`src/rtl/serial_add_unit_pkg.sv`:
```
// Shared definitions for the bit-serial adder: FSM encodings, default width
// and the majority helper used by the full-adder slice.
package serial_add_unit_pkg;

    localparam int DEF_WIDTH = 8;

    localparam logic [1:0] IDLE  = 2'b00;
    localparam logic [1:0] SHIFT = 2'b01;
    localparam logic [1:0] DONE  = 2'b10;

    // Carry-out of a full adder is the majority of its three inputs.
    function automatic logic maj(input logic x, input logic y, input logic z);
        return (x & y) | (x & z) | (y & z);
    endfunction

endpackage

```
`src/rtl/dff.sv`:
```
// One-bit carry flip-flop cell: synchronous reset, parallel load of cy_in,
// otherwise captures in. Reset dominates load.
module dff (
    input  logic clk,
    input  logic rst,
    input  logic load,
    input  logic cy_in,
    input  logic in,
    output logic out
);

    // Carry storage with reset > load > data priority.
    always_ff @(posedge clk) begin
        if (rst)       out <= 1'b0;
        else if (load) out <= cy_in;
        else           out <= in;
    end

endmodule

```
`src/rtl/serial_add_unit_fa.sv`:
```
// One-bit full-adder slice, purely combinational.
module fa_bit
    import serial_add_unit_pkg::*;
(
    input  logic a,
    input  logic b,
    input  logic cin,
    output logic s,
    output logic cout
);

    assign s    = a ^ b ^ cin;
    assign cout = maj(a, b, cin);

endmodule

```
`src/rtl/serial_add_unit.sv`:
```
// Bit-serial adder: operands are loaded into right-shift registers and one
// bit pair per cycle (LSB first) goes through a full-adder slice. The carry
// lives in the dff cell between bits; sum bits shift in from the top.
module serial_add_unit
    import serial_add_unit_pkg::*;
#(
    parameter int WIDTH = DEF_WIDTH,
    parameter int CW    = $clog2(WIDTH)
) (
    input  logic             clock,
    input  logic             rst,
    input  logic             start,
    input  logic [WIDTH-1:0] a,
    input  logic [WIDTH-1:0] b,
    input  logic             cy_in,
    output logic             busy,
    output logic             done,
    output logic [WIDTH-1:0] sum,
    output logic             cout
);

    logic [1:0]       state;
    logic [WIDTH-1:0] a_sr;
    logic [WIDTH-1:0] b_sr;
    logic [CW-1:0]    count;
    logic             carry;
    logic             s_bit;
    logic             maj_bit;
    logic             start_accept;
    logic             carry_load;
    logic             carry_rst;
    logic             carry_d;

    // A new operation may start from IDLE or straight out of DONE.
    assign start_accept = start & ((state == IDLE) | (state == DONE));

    fa_bit u_fa (
        .a    (a_sr[0]),
        .b    (b_sr[0]),
        .cin  (carry),
        .s    (s_bit),
        .cout (maj_bit)
    );

    // Carry flop drive: cleared while idle with nothing pending, loaded with
    // cy_in on accept, and fed back from its own output outside SHIFT so it
    // holds the final carry through DONE.
    assign carry_load = start_accept & ~rst;
    assign carry_rst  = rst | ((state == IDLE) & ~start);
    assign carry_d    = (state == SHIFT) ? maj_bit : carry;

    dff u_carry (
        .clk   (clock),
        .rst   (carry_rst),
        .load  (carry_load),
        .cy_in (cy_in),
        .in    (carry_d),
        .out   (carry)
    );

    // Controller and datapath registers: capture on accept, shift in SHIFT.
    always_ff @(posedge clock) begin
        if (rst) begin
            state <= IDLE;
            a_sr  <= '0;
            b_sr  <= '0;
            count <= '0;
            sum   <= '0;
        end else if (start_accept) begin
            state <= SHIFT;
            a_sr  <= a;
            b_sr  <= b;
            count <= '0;
            sum   <= '0;
        end else begin
            case (state)
                SHIFT: begin
                    a_sr  <= {1'b0, a_sr[WIDTH-1:1]};
                    b_sr  <= {1'b0, b_sr[WIDTH-1:1]};
                    sum   <= {s_bit, sum[WIDTH-1:1]};
                    count <= count + 1'b1;
                    if (count == CW'(WIDTH - 1)) state <= DONE;
                end
                DONE:    state <= IDLE;
                default: state <= IDLE;
            endcase
        end
    end

    assign busy = (state == SHIFT);
    assign done = (state == DONE);
    assign cout = carry;

endmodule

```
`config.mk`:
```
export PLATFORM = ihp-sg13g2
export DESIGN_NAME = serial_add_unit
export DESIGN_NICKNAME = d
export VERILOG_FILES = /design/src/rtl/serial_add_unit_pkg.sv /design/src/rtl/dff.sv /design/src/rtl/serial_add_unit_fa.sv /design/src/rtl/serial_add_unit.sv
export SDC_FILE = /design/constraint.sdc
export NUM_CORES = 1
export LEC_CHECK = 0
export BUFFER_PORTS_ARGS = -buffer_cell sg13g2_buf_4
export CAP_MARGIN = 0
export CORE_ASPECT_RATIO = 1.2
export CORE_MARGIN = 25
export CORE_UTILIZATION = 45
export DETAILED_ROUTE_END_ITERATION = 10
export GPL_TIMING_DRIVEN = 0
export HOLD_SLACK_MARGIN = 0.05
export PLACE_DENSITY = 0.66
export SYNTH_ARGS = -nofsm -noshare
export SYNTH_HDL_FRONTEND = slang
export SYNTH_SLANG_ARGS = --single-unit
export TNS_END_PERCENT = 50
```
`constraint.sdc`:
```
create_clock -name clock -period 1.1 [get_ports clock]
set_input_delay 0.22 -clock clock [delete_from_list [all_inputs] [get_ports clock]]
set_output_delay 0.22 -clock clock [all_outputs]
set_load 0.02 [all_outputs]
```
[Word level (Yosys, flattened, before mapping)]
Cells that the tools add are included.
Operators by class
  add/sub/neg operators: 1
  eq/ne operators: 4
  mux-type cells: 9
  bitwise gates (word level): 15
  reduce and logical (&&, ||, !) cells: 5
Operator list (count)
  2-to-1 mux 8 bit: 4
  AND 1 bit: 6
  2-to-1 mux 1 bit: 5
  OR 1 bit: 4
  nonzero test 2 bit: 2
  adder 3 x 1 -> 3 bit (second input constant): 1
  equality test 3 bit (second input constant): 1
  != test 3 x 1 -> 1 bit (second input constant): 1
  inverter 1 bit: 3
  OR reduction 3 bit: 1
  equality test 2 x 1 -> 1 bit (second input constant): 1
  equality test 2 bit (second input constant): 1
  zero test 2 bit: 1
  OR reduction 2 bit: 1
  XOR 1 bit: 2
Storage, ports and cells
  register bits: 30
  input port bits: 20
  output and inout port bits: 11
  logic and storage cells: 41

[Longest topological paths before layout]
Gate-level depths: netlist of run 1.
  depth in word-level cells: 5
  depth in mapped cells: 6
  depth with buffers taken out: 5

[Cells and area by module]
A second synthesis of run 1 with hierarchy kept.
Second synthesis, totals
  cells, all modules: 158
  area, all modules: 2799.5 sq um
Modules (own cells, without submodules)
  serial_add_unit: instances 1, cells each 148, area each 2659.8 sq um, seq. area each 1420.7 sq um
  dff: instances 1, cells each 5, area each 87.1 sq um, seq. area each 49.0 sq um
  fa_bit: instances 1, cells each 5, area each 52.6 sq um, seq. area each 0.0 sq um

[Worst setup path before layout of run 1]
No wires, ideal clock.
  kind: register to register
  start: reg state[1]
  end: reg a_sr[1]
  setup time: 127 ps
  data arrival time: 689 ps
  required time: 973 ps
  slack: 284 ps
  cell stages (with the launch flop): 7
  path buffers: 1
  clock period less this slack: 816 ps
  cells stage by stage: dfrbpq_1 nand2b_2 inv_4 buf_8 mux2_1 nor2_1 nor3_2
On the way
  longest elaborated chain between the ends: 4
  elaborated cells between the ends (all ways): 7
  classes of those cells: eq/ne (2); mux (1); bitwise (2); reduce/logical (2)
Ends and longest elaborated chain
  from (decl): line serial_add_unit.sv:22  | logic [1:0] state;
  from (signal assigned): line serial_add_unit.sv:64  | state <= IDLE;
  from (signal assigned): line serial_add_unit.sv:70  | state <= SHIFT;
  from (signal assigned): line serial_add_unit.sv:82  | if (count == CW'(WIDTH - 1)) state <= DONE;
  equality test 2 bit / zero test 2 bit (equally long branches): line serial_add_unit.sv:35  | assign start_accept = start & ((state == IDLE) | (state == DONE));
  OR 1 bit: line serial_add_unit.sv:35
  AND 1 bit: line serial_add_unit.sv:35
  2-to-1 mux 8 bit / nonzero test 2 bit (equally long branches)
  to (signal assigned): line serial_add_unit.sv:78  | a_sr <= {1'b0, a_sr[WIDTH-1:1]};
  to (decl): line serial_add_unit.sv:23  | logic [WIDTH-1:0] a_sr;
Several ways; a longest one is shown, not always the timed one.
A chain may end at the register's enable or synchronous reset.

[Final worst setup path of run 1]
  start: reg state[1]
  end: reg b_sr[2]
On the way
  longest elaborated chain between the ends: 4
  elaborated cells between the ends (all ways): 7
  classes of those cells: eq/ne (2); mux (1); bitwise (2); reduce/logical (2)
Ends and longest elaborated chain
  equality test 2 bit / zero test 2 bit (equally long branches): line serial_add_unit.sv:35
  OR 1 bit: line serial_add_unit.sv:35
  AND 1 bit: line serial_add_unit.sv:35
  2-to-1 mux 8 bit / nonzero test 2 bit (equally long branches)
  to (signal assigned): line serial_add_unit.sv:79  | b_sr <= {1'b0, b_sr[WIDTH-1:1]};
  to (decl): line serial_add_unit.sv:24  | logic [WIDTH-1:0] b_sr;
Several ways; a longest one is shown, not always the timed one.

==> results by group, run 1 <==
Cells and area
  – Layout cell share with drive strength beyond 1: 28.15%
  – Final nets: 258
  – Final Util: 63.30%
  – Layout overhead on the synthesized area: 35.20%
  – Fin cells: 238
  – Most frequent cells in the layout: buf_4, nor2_1, tiehi, dfrbpq_1, nand2_1
  – Most common cell after layout, fill and taps aside: buf_4
  – Antenna diodes: 0

Synthesis
  – Top cells by area, synth: dfrbpq_1, nor2_1, mux2_1
  – Mapped Area: 0.002747 mm²
  – Synth warnings: 1
  – Top-area cell type share of the netlist area: 53.50%
  – Post-synthesis register bit count: 30
  – Sequential share of the synthesized area: 53.50%
  – Synth Instances: 153
  – Synth cell types: 24
  – Synthesized area per cell: 17.95 µm²
  – Synth area leader: dfrbpq_1

Critical path
  – Critical path cell sequence: nand2b_2, inv_4, buf_1, buf_8, buf_4, mux2_1, nor2_1, nor3_2
  – Critical path required time: 1.19 ns
  – CP startpoint kind: flip-flop
  – Crit. End Element: flip-flop
  – CP arrival: 1.14 ns
  – CP peak stage delay: 0.19 ns
  – Crit path max-delay cell type: dfrbpq_2
  – Beginning of the worst register-to-register path: state[1]$_SDFFE_PP0P_
  – Critical Path Start: state[1]$_SDFFE_PP0P_
  – Worst-path maximum fanout: 8
  – Critical setup path kind: reg -> reg

Timing
  – Achievable Freq: 958.6 MHz
  – Final period utilization: 94.84%
  – Worst-Margin Slew: 0.2482 ns
  – Clk_skew: 0.004511 ns
  – Max-fanout violation count: 0
  – Rel. slew slack: 90.10%
  – Final setup violation count: 0
  – Fin crit period: 1.043 ns
  – Total negative slack: 0 ns
  – Hold WS: 0.1967 ns
  – Final hold viol count: 0
  – Max-slew violations: 0
  – Fin worst setup slack: 0.05677 ns

Detailed routing
  – Routed Antenna Nets: 0
  – DR vias: 1243
  – Via/cell ratio: 5.223
  – Final WL: 5359 µm
  – Pre-antenna DRT Iters: 4
  – Avg WL per Cell: 22.52 µm
  – Initial DRC count: 72
  – DRC viols: 0

Die
  – Die Span X: 121.3 µm
  – Tapcell Cnt: 0
  – IO Count: 31
  – Core area: 0.005868 mm²
  – Die ar.: 0.01645 mm²
  – Rows: 22
  – Starting Density: 46.82%
  – Die Y: 135.6 µm

Power
  – Leak: 154.2 nW
  – Power Dens Cells: 652.8 mW/mm²
  – Max VDD drop: 4.753 mV
  – Sw frac: 17.15%
  – Logic pwr share: 12.2%
  – Register share of total power: 64.8%
  – Net Sw Power: 415.8 µW
  – Internal Power: 2.009 mW
  – Clock network power share: 23.0%

CTS
  – CTS tree: built
  – CTS Root Cell: buf_4
  – Clock slew at reported path FFs: 0.04 ns
  – Longest Clk Path Bufs: 2
  – TritonCTS Buffers: 9
  – Clk sinks: 30
  – Clock latency on the worst-skew pair: 0.22 ns
  – Post-cts hold buffer count: 0
  – H-tree depth: 3

Placed design
  – DP Wirelength: 4166 µm
  – Final Wtd Congestion: 0.5248
  – IO buf count: 30
  – Placed Cells incl. Taps: 222
  – DP Worst Slack: -0.2415 ns

GRT
  – Global route overflow: 0
  – Vias in the first global route: 1307
  – Initial antenna violation count: 0
  – Global Route Usage Sum: 5.036%
  – Largest net degree at the start of global routing: 9
  – First-pass GRT wire length: 8524 µm

Hold path
  – Worst min-delay path class: in -> reg
  – Hold Startpoint: a[6]

Status
  – Status: finished clean

Run
  – Max_cap viols: 0
==> final cells by class <==
class                      count  area [µm²]
fill                         321        2154
sequential                    30        1473
multi-input combinational    111        1129
timing repair buffer          45       589.7
tie                           30       217.7
buffer                        10       152.4
clock buffer                   9       130.6
clock inverter                 2       10.89
inverter                       1       10.89
==> state kept, by name (all words and copies together), names as in the netlist <==
register,flops
state,2
count,3
sum,8
u_carry.out,1
a_sr,8
b_sr,8
==> logic make-up (layout without fill, tap and decap cells) <==
group,count (synthesis),count (layout),synth area share (%)
AOI/OAI and AO/OA,17,17,5.873
buffers and inverters,11,67,5.152
other,1,30,0.2642
xor gates and xnor gates,5,5,2.642
DFF,30,30,53.50
and+or+nand+nor,79,79,25.96
muxes,10,10,6.605
==> routing by layer <==
layer | share of wire [%] | routed length, µm | global-route usage (%)
Metal2 | 57 | 3050 | 13.52
Metal4 | 3.0 | 159 | 0
Metal3 | 40 | 2150 | 7.328
Metal5 | 0 | 0 | 0
==> Yosys cell counts <==
master	number
nor2_1	33
dfrbpq_1	30
nand2_1	19
a21oi_1	12
mux2_1	10
nor3_2	9
buf_2	5
nor3_1	5
a22oi_1	4
buf_8	3
nor4_1	3
xnor2_1	3
buf_1	2
nand2b_1	2
nand3_1	2
nor2b_1	2
xor2_1	2
and2_1	1
inv_4	1
nand2b_2	1
nor2_2	1
nor4_2	1
o21ai_1	1
tiehi	1
==> metrics by stage <==
stage	cell area [µm²]	power, mW
after floorplan	2957	1.757
after global placement	3393	1.837
after detailed placement	3466	1.854
after CTS	3787	2.467
after global routing	3714	2.529
final	3714	2.425
==> critical path: cells and delay by family (launching register included) <==
kind	cells	cell delay (ns)
simple gates	3	0.26
buf+inv	4	0.32
mux	1	0.17
flops	1	0.19
==> power groups by stage <==
stage                     Sequential, mW  Combinational (mW)  Clock (mW)
final                               1.57               0.296       0.557
after global routing                1.58               0.326       0.627
after CTS                           1.57               0.316       0.580
after detailed placement            1.59               0.268           0
after global placement              1.58               0.253           0
after floorplan                     1.58               0.178           0
==> worst paths after layout <==
path                                        endpoint  slack, ns  cells after the start
worst min register to register   sum[0]$_SDFFE_PP0P_       0.30                      2
worst min-delay path            a_sr[6]$_SDFFE_PP0P_       0.20                      3
worst max register to register  b_sr[2]$_SDFFE_PP0P_       0.06                      8
worst max-delay path            b_sr[2]$_SDFFE_PP0P_       0.06                      8
==> what timing repair did <==
| item | 4_1_cts | 5_1_grt |
|---|---|---|
| setup buffers | 6 | 1 |
| endpoints found under the setup margin | 18 | 20 |
| gates resized for setup | 15 | 4 |
| endpoints found under the hold margin | 0 | 0 |
No activity file was read; power rests on OpenSTA's default activity.
==> run 2, diff against run 1 <==
--- a/config.mk
+++ b/config.mk
@@ -9,11 +9,11 @@
 export CAP_MARGIN = 0
 export CORE_ASPECT_RATIO = 1.2
 export CORE_MARGIN = 25
-export CORE_UTILIZATION = 45
+export CORE_UTILIZATION = 55
 export DETAILED_ROUTE_END_ITERATION = 10
 export GPL_TIMING_DRIVEN = 0
 export HOLD_SLACK_MARGIN = 0.05
-export PLACE_DENSITY = 0.66
+export PLACE_DENSITY = 0.81
 export SYNTH_ARGS = -nofsm -noshare
 export SYNTH_HDL_FRONTEND = slang
 export SYNTH_SLANG_ARGS = --single-unit
==> run 2 against run 1 <==
  * Sequential power is essentially flat
  * Sequential share of layout area shrank 0.57 points
  * Via count grew 2.9%
  * Worst hold slack gained 0.0053 ns
  * Largest cell class unchanged
  * Largest power group unchanged
  * Highest routed layer unchanged
==> results by group, run 2 (synthesized netlist as in run 1, its figures left out) <==
Power
  – Clock network power share: 22.8%
  – Internal Power: 2.019 mW
  – Net Sw Power: 422.1 µW
  – Register share of total power: 64.4%
  – Sw frac: 17.29%
  – Max VDD drop: 8.825 mV
  – Leak: 94.43 nW
  – Logic pwr share: 12.8%
  – Power Dens Cells: 647.9 mW/mm²

Cells and area
  – Final nets: 261
  – Layout overhead on the synthesized area: 37.19%
  – Layout cell share with drive strength beyond 1: 28.22%
  – Post-route cell area: 0.003769 mm²
  – Fin cells: 241
  – Most frequent cells in the layout: buf_4, nor2_1, tiehi, dfrbpq_1, nand2_1
  – Most common cell after layout, fill and taps aside: buf_4
  – Antenna diodes: 0
  – Final Util: 78.08%
  – Top Registers: a_sr (8), b_sr (8), sum (8)

Critical path
  – Critical path required time: 0.88 ns
  – Critical setup path kind: reg -> out
  – CP arrival: 0.85 ns
  – Crit. End Element: primary output
  – Critical Path Start: state[1]$_SDFFE_PP0P_
  – Beginning of the worst register-to-register path: state[1]$_SDFFE_PP0P_
  – Worst-path maximum fanout: 5
  – CP startpoint kind: flip-flop

GRT
  – Global Route Usage Sum: 5.440%
  – First-pass GRT wire length: 8280 µm
  – Vias in the first global route: 1319
  – Largest net degree at the start of global routing: 9
  – Global route overflow: 0
  – Initial antenna violation count: 0

CTS
  – Longest Clk Path Bufs: 2
  – CTS tree: built
  – CTS Root Cell: buf_4
  – Clock latency on the worst-skew pair: 0.22 ns
  – TritonCTS Buffers: 9
  – Clock slew at reported path FFs: 0.04 ns
  – Clk sinks: 30
  – H-tree depth: 3

Placed design
  – IO buf count: 30
  – Placed Cells incl. Taps: 222
  – Final Wtd Congestion: 0.4764
  – Area post-placement: 0.003466 mm²
  – DP Wirelength: 4160 µm

Detailed routing
  – Metal3 WL: 2144 µm
  – DRC viols: 0
  – Pre-antenna DRT Iters: 4
  – DR vias: 1279
  – Top sig layer: Metal4
  – Metal4 Routed Length: 145 µm
  – Final WL: 5345 µm
  – Metal2 Wirelength: 3054 µm
  – Routed Antenna Nets: 0
  – Via/cell ratio: 5.307
  – Avg WL per Cell: 22.18 µm
  – Initial DRC count: 68

Timing
  – Achievable Freq: 932.8 MHz
  – Max-fanout violation count: 0
  – Fin crit period: 1.072 ns
  – Worst-Margin Slew: 0.2344 ns
  – Hold WS: 0.2019 ns
  – Rel. slew slack: 90.65%
  – Max-slew violations: 0
  – Clk_skew: 0.004985 ns
  – Final period utilization: 97.46%
  – RSZ-0062 raised after global routing: yes
  – Final hold viol count: 0
  – Final setup violation count: 0

Status
  – Status: finished clean

Die
  – Die ar.: 0.01459 mm²
  – Die Span X: 114.5 µm
  – Rows: 20
  – Die Y: 127.4 µm
  – Tapcell Cnt: 0
  – Starting Density: 56.92%
  – IO Count: 31
  – Core area: 0.004826 mm²

Hold path
  – Worst min-delay path class: in -> reg
  – Hold Startpoint: a[7]

Run
  – Max_cap viols: 0
run 2: what timing repair did:
| action | 4_1_cts | 5_1_grt |
|---|---|---|
| endpoints found under the setup margin | 17 | 11 |
| hold endpoints to repair | 0 | 0 |
| pin swaps | 0 | 0 |
| hold buffers | 0 | 0 |
| setup buffers | 4 | 5 |
| resized for setup | 15 | 3 |
run 2: critical path, stage by stage (launching register included):
cell and delay, ns:
dfrbpq_2 0.19, nand2b_2 0.13, inv_4 0.05, buf_8 0.08, buf_16 0.07, buf_16 0.06
buf_16 0.06
run 2: final cells by class:
class,instances,area (µm²)
inverters,1,10.89
clock buffers,9,130.6
fillers,201,1058
repair buffers,48,644.1
flip-flops and latches,30,1473
clock inverters,2,10.89
tie cells,30,217.7
plain buffers,10,152.4
multi-input cells,111,1129
run 2: metrics by stage:
stage	setup WS, ns	total power, mW	TNS [ns]
2_1_floorplan	0.2836	1.757	0
3_3_place_gp	0.1475	1.833	0
3_5_place_dp	-0.2298	1.854	-2.367
4_1_cts	-0.03224	2.457	-0.03224
5_1_grt	-0.02606	2.536	-0.02606
6_report	0.02799	2.442	0
run 2: final timing paths:
check	endpoint	slack (ns)	depth (start not counted)
setup / recovery	busy	0.03	6
hold / removal	a_sr[7]$_SDFFE_PP0P_	0.20	3
setup reg to reg	a_sr[1]$_SDFFE_PP0P_	0.07	7
hold reg to reg	sum[4]$_SDFFE_PP0P_	0.30	2
run 2: per-layer routing:
layer / GRT usage, % / up-vias
Metal5: 0 / -
Metal3: 7.925 / 26
Metal4: 0 / 0
Metal1: - / 680
Metal2: 14.58 / 573
run 2: power groups by stage:
stage	sequential, mW	clock [mW]	combinational [mW]
2_1_floorplan	1.58	0	0.178
3_3_place_gp	1.58	0	0.249
3_5_place_dp	1.59	0	0.267
4_1_cts	1.57	0.573	0.312
5_1_grt	1.58	0.621	0.339
6_report	1.57	0.557	0.312
==> run 3, diff against run 2 <==
--- a/config.mk
+++ b/config.mk
@@ -7,7 +7,6 @@
 export LEC_CHECK = 0
 export BUFFER_PORTS_ARGS = -buffer_cell sg13g2_buf_4
 export CAP_MARGIN = 0
-export CORE_ASPECT_RATIO = 1.2
 export CORE_MARGIN = 25
 export CORE_UTILIZATION = 55
 export DETAILED_ROUTE_END_ITERATION = 10
==> constraint.sdc (replaced) <==
create_clock -name clock -period 1.2 [get_ports clock]
set_input_delay 0.24 -clock clock [delete_from_list [all_inputs] [get_ports clock]]
set_output_delay 0.24 -clock clock [all_outputs]
set_load 0.02 [all_outputs]
==> run 3 against run 2 <==
  * Final cell count down 1.7%
  * Largest cell class unchanged
  * Highest routed layer is now Metal5
  * Clock power down 8.1%
  * Via count down 2.2%
  * Sequential cell count unchanged
  * Non-clock buffer count down 4
  * Critical path type unchanged
  * Utilization up 1.1 points
==> results by group, run 3 (synthesized netlist as in run 1, its figures left out) <==
Status
  – Status: finished clean

Run
  – Max_cap viols: 0

Timing
  – Max-slew violations: 0
  – Achievable Freq: 855.5 MHz
  – Total negative slack: 0 ns
  – RSZ-0062 raised after global routing: yes
  – Fin crit period: 1.169 ns
  – Worst-Margin Slew: 0.2328 ns
  – Final setup violation count: 0
  – Clk_skew: 0.005896 ns
  – Rel. slew slack: 90.72%
  – Max-fanout violation count: 0
  – Final period utilization: 97.40%
  – Final hold viol count: 0

CTS
  – Clock latency on the worst-skew pair: 0.22 ns
  – CTS tree: built
  – Clk sinks: 30
  – CTS Root Cell: buf_4
  – Longest Clk Path Bufs: 2
  – H-tree depth: 3
  – Clock slew at reported path FFs: 0.04 ns
  – TritonCTS Buffers: 9

Cells and area
  – Fin cells: 237
  – Post-route cell area: 0.003774 mm²
  – Layout cell share with drive strength beyond 1: 28.27%
  – Most frequent cells in the layout: buf_4, nor2_1, tiehi, dfrbpq_1, nand2_1
  – Final nets: 257
  – Antenna diodes: 0
  – Most common cell after layout, fill and taps aside: buf_4
  – Top Registers: a_sr (8), b_sr (8), sum (8)
  – Layout overhead on the synthesized area: 37.38%

Die
  – Rows: 18
  – IO Count: 31
  – Tapcell Cnt: 0
  – Core area: 0.004768 mm²
  – Die ar.: 0.01456 mm²
  – Starting Density: 57.61%
  – Die Y: 120.7 µm
  – Die Span X: 120.7 µm

Detailed routing
  – Metal4 Routed Length: 123 µm
  – Initial DRC count: 52
  – Metal2 Wirelength: 3061 µm
  – Pre-antenna DRT Iters: 4
  – Avg WL per Cell: 22.50 µm
  – Final WL: 5333 µm
  – DR vias: 1251
  – Metal3 WL: 2146 µm
  – DRC viols: 0
  – Routed Antenna Nets: 0
  – Via/cell ratio: 5.278

Power
  – Net Sw Power: 388.6 µW
  – Max VDD drop: 2.651 mV
  – Internal Power: 1.856 mW
  – Final total power: 2.245 mW
  – Clock network power share: 22.8%
  – Leak: 92.43 nW
  – Power Dens Cells: 594.8 mW/mm²
  – Sw frac: 17.31%
  – Register share of total power: 64.2%
  – Logic pwr share: 13.1%

GRT
  – First-pass GRT wire length: 8244 µm
  – Global Route Usage Sum: 5.352%
  – Largest net degree at the start of global routing: 9
  – Global route overflow: 0
  – Vias in the first global route: 1299
  – Initial antenna violation count: 0

Critical path
  – Worst-path maximum fanout: 8
  – CP startpoint kind: flip-flop
  – Critical path required time: 0.96 ns
  – Crit. End Element: primary output
  – Flop2flop setup slack: 0.09 ns
  – CP arrival: 0.93 ns
  – Critical setup path kind: reg -> out
  – R2r worst-path depth: 7
  – Crit Reg-Reg Endpoint: a_sr[2]$_SDFFE_PP0P_
  – Beginning of the worst register-to-register path: state[1]$_SDFFE_PP0P_

Placed design
  – Placed Cells incl. Taps: 222
  – Final Wtd Congestion: 0.5067
  – Area post-placement: 0.003466 mm²
  – DP Wirelength: 4135 µm
  – IO buf count: 30

Hold path
  – WHS Path Cells: 3
  – Hold Startpoint: a[6]
  – Worst hold endpoint: a_sr[6]$_SDFFE_PP0P_
  – Worst min-delay path class: in -> reg
## run 3: cell types whose count changed in the layout (fill, tap and decap cells not counted), sizes merged
cell | previous run | this run
buf | 67 | 63
## run 3: repair_timing
action | 4_1_cts | 5_1_grt
gates resized for setup | 9 | 6
hold buffers | 0 | 0
setup buffers | 1 | 3
endpoints found under the setup margin | 8 | 9
## run 3: per-layer routing
metal   GRT usage, %  share of wire (%)
Metal2         14.03                 57
Metal4        0.3285                2.3
Metal3         7.839                 40
Metal5             0              0.019
## run 3: metrics by stage
step	hold WS [ns]	utilization [%]	worst slack [ns]
3_5_place_dp	0.2929	72.68	-0.1407
2_1_floorplan	0.2821	-	0.3836
5_1_grt	0.1939	79.15	-0.03153
6_report	0.2167	79.15	0.03115
3_3_place_gp	0.2891	71.16	0.2154
4_1_cts	0.2109	76.75	0.002728
## run 3: worst max path at each step
stage	slack (ns)	to	cells past startpoint	start
2_1_floorplan	0.38	a_sr[1]$_SDFFE_PP0P_	6	state[1]$_SDFFE_PP0P_
3_3_place_gp	0.22	b_sr[3]$_SDFFE_PP0P_	6	start
3_5_place_dp	-0.14	busy	7	state[0]$_SDFFE_PP0P_
4_1_cts	0.003	busy	7	state[1]$_SDFFE_PP0P_
5_1_grt	-0.03	busy	7	state[1]$_SDFFE_PP0P_
6_report	0.03	busy	7	state[1]$_SDFFE_PP0P_
## run 3: area by class of cell
type	instances	area, µm²
fill	193	994.3
clock buffer	9	130.6
multi-input combinational	111	1129
sequential	30	1473
timing repair buffer	44	649.6
tie	30	217.7
inverter	1	10.89
buffer	10	152.4
clock inverter	2	10.89
## run 3: critical path, cell delays in order (launching register included)
cell and delay [ns]:
dfrbpq_2 0.20, nand2b_2 0.14, inv_4 0.04, buf_8 0.07, buf_16 0.07, buf_16 0.07, buf_16 0.07, buf_16 0.06
## run 3: power by group through the flow
stage	Sequential (mW)	Clock [mW]	Combinational [mW]
2_1_floorplan	1.45	0	0.163
3_3_place_gp	1.45	0	0.229
3_5_place_dp	1.45	0	0.248
4_1_cts	1.44	0.528	0.264
5_1_grt	1.44	0.577	0.317
6_report	1.44	0.512	0.293
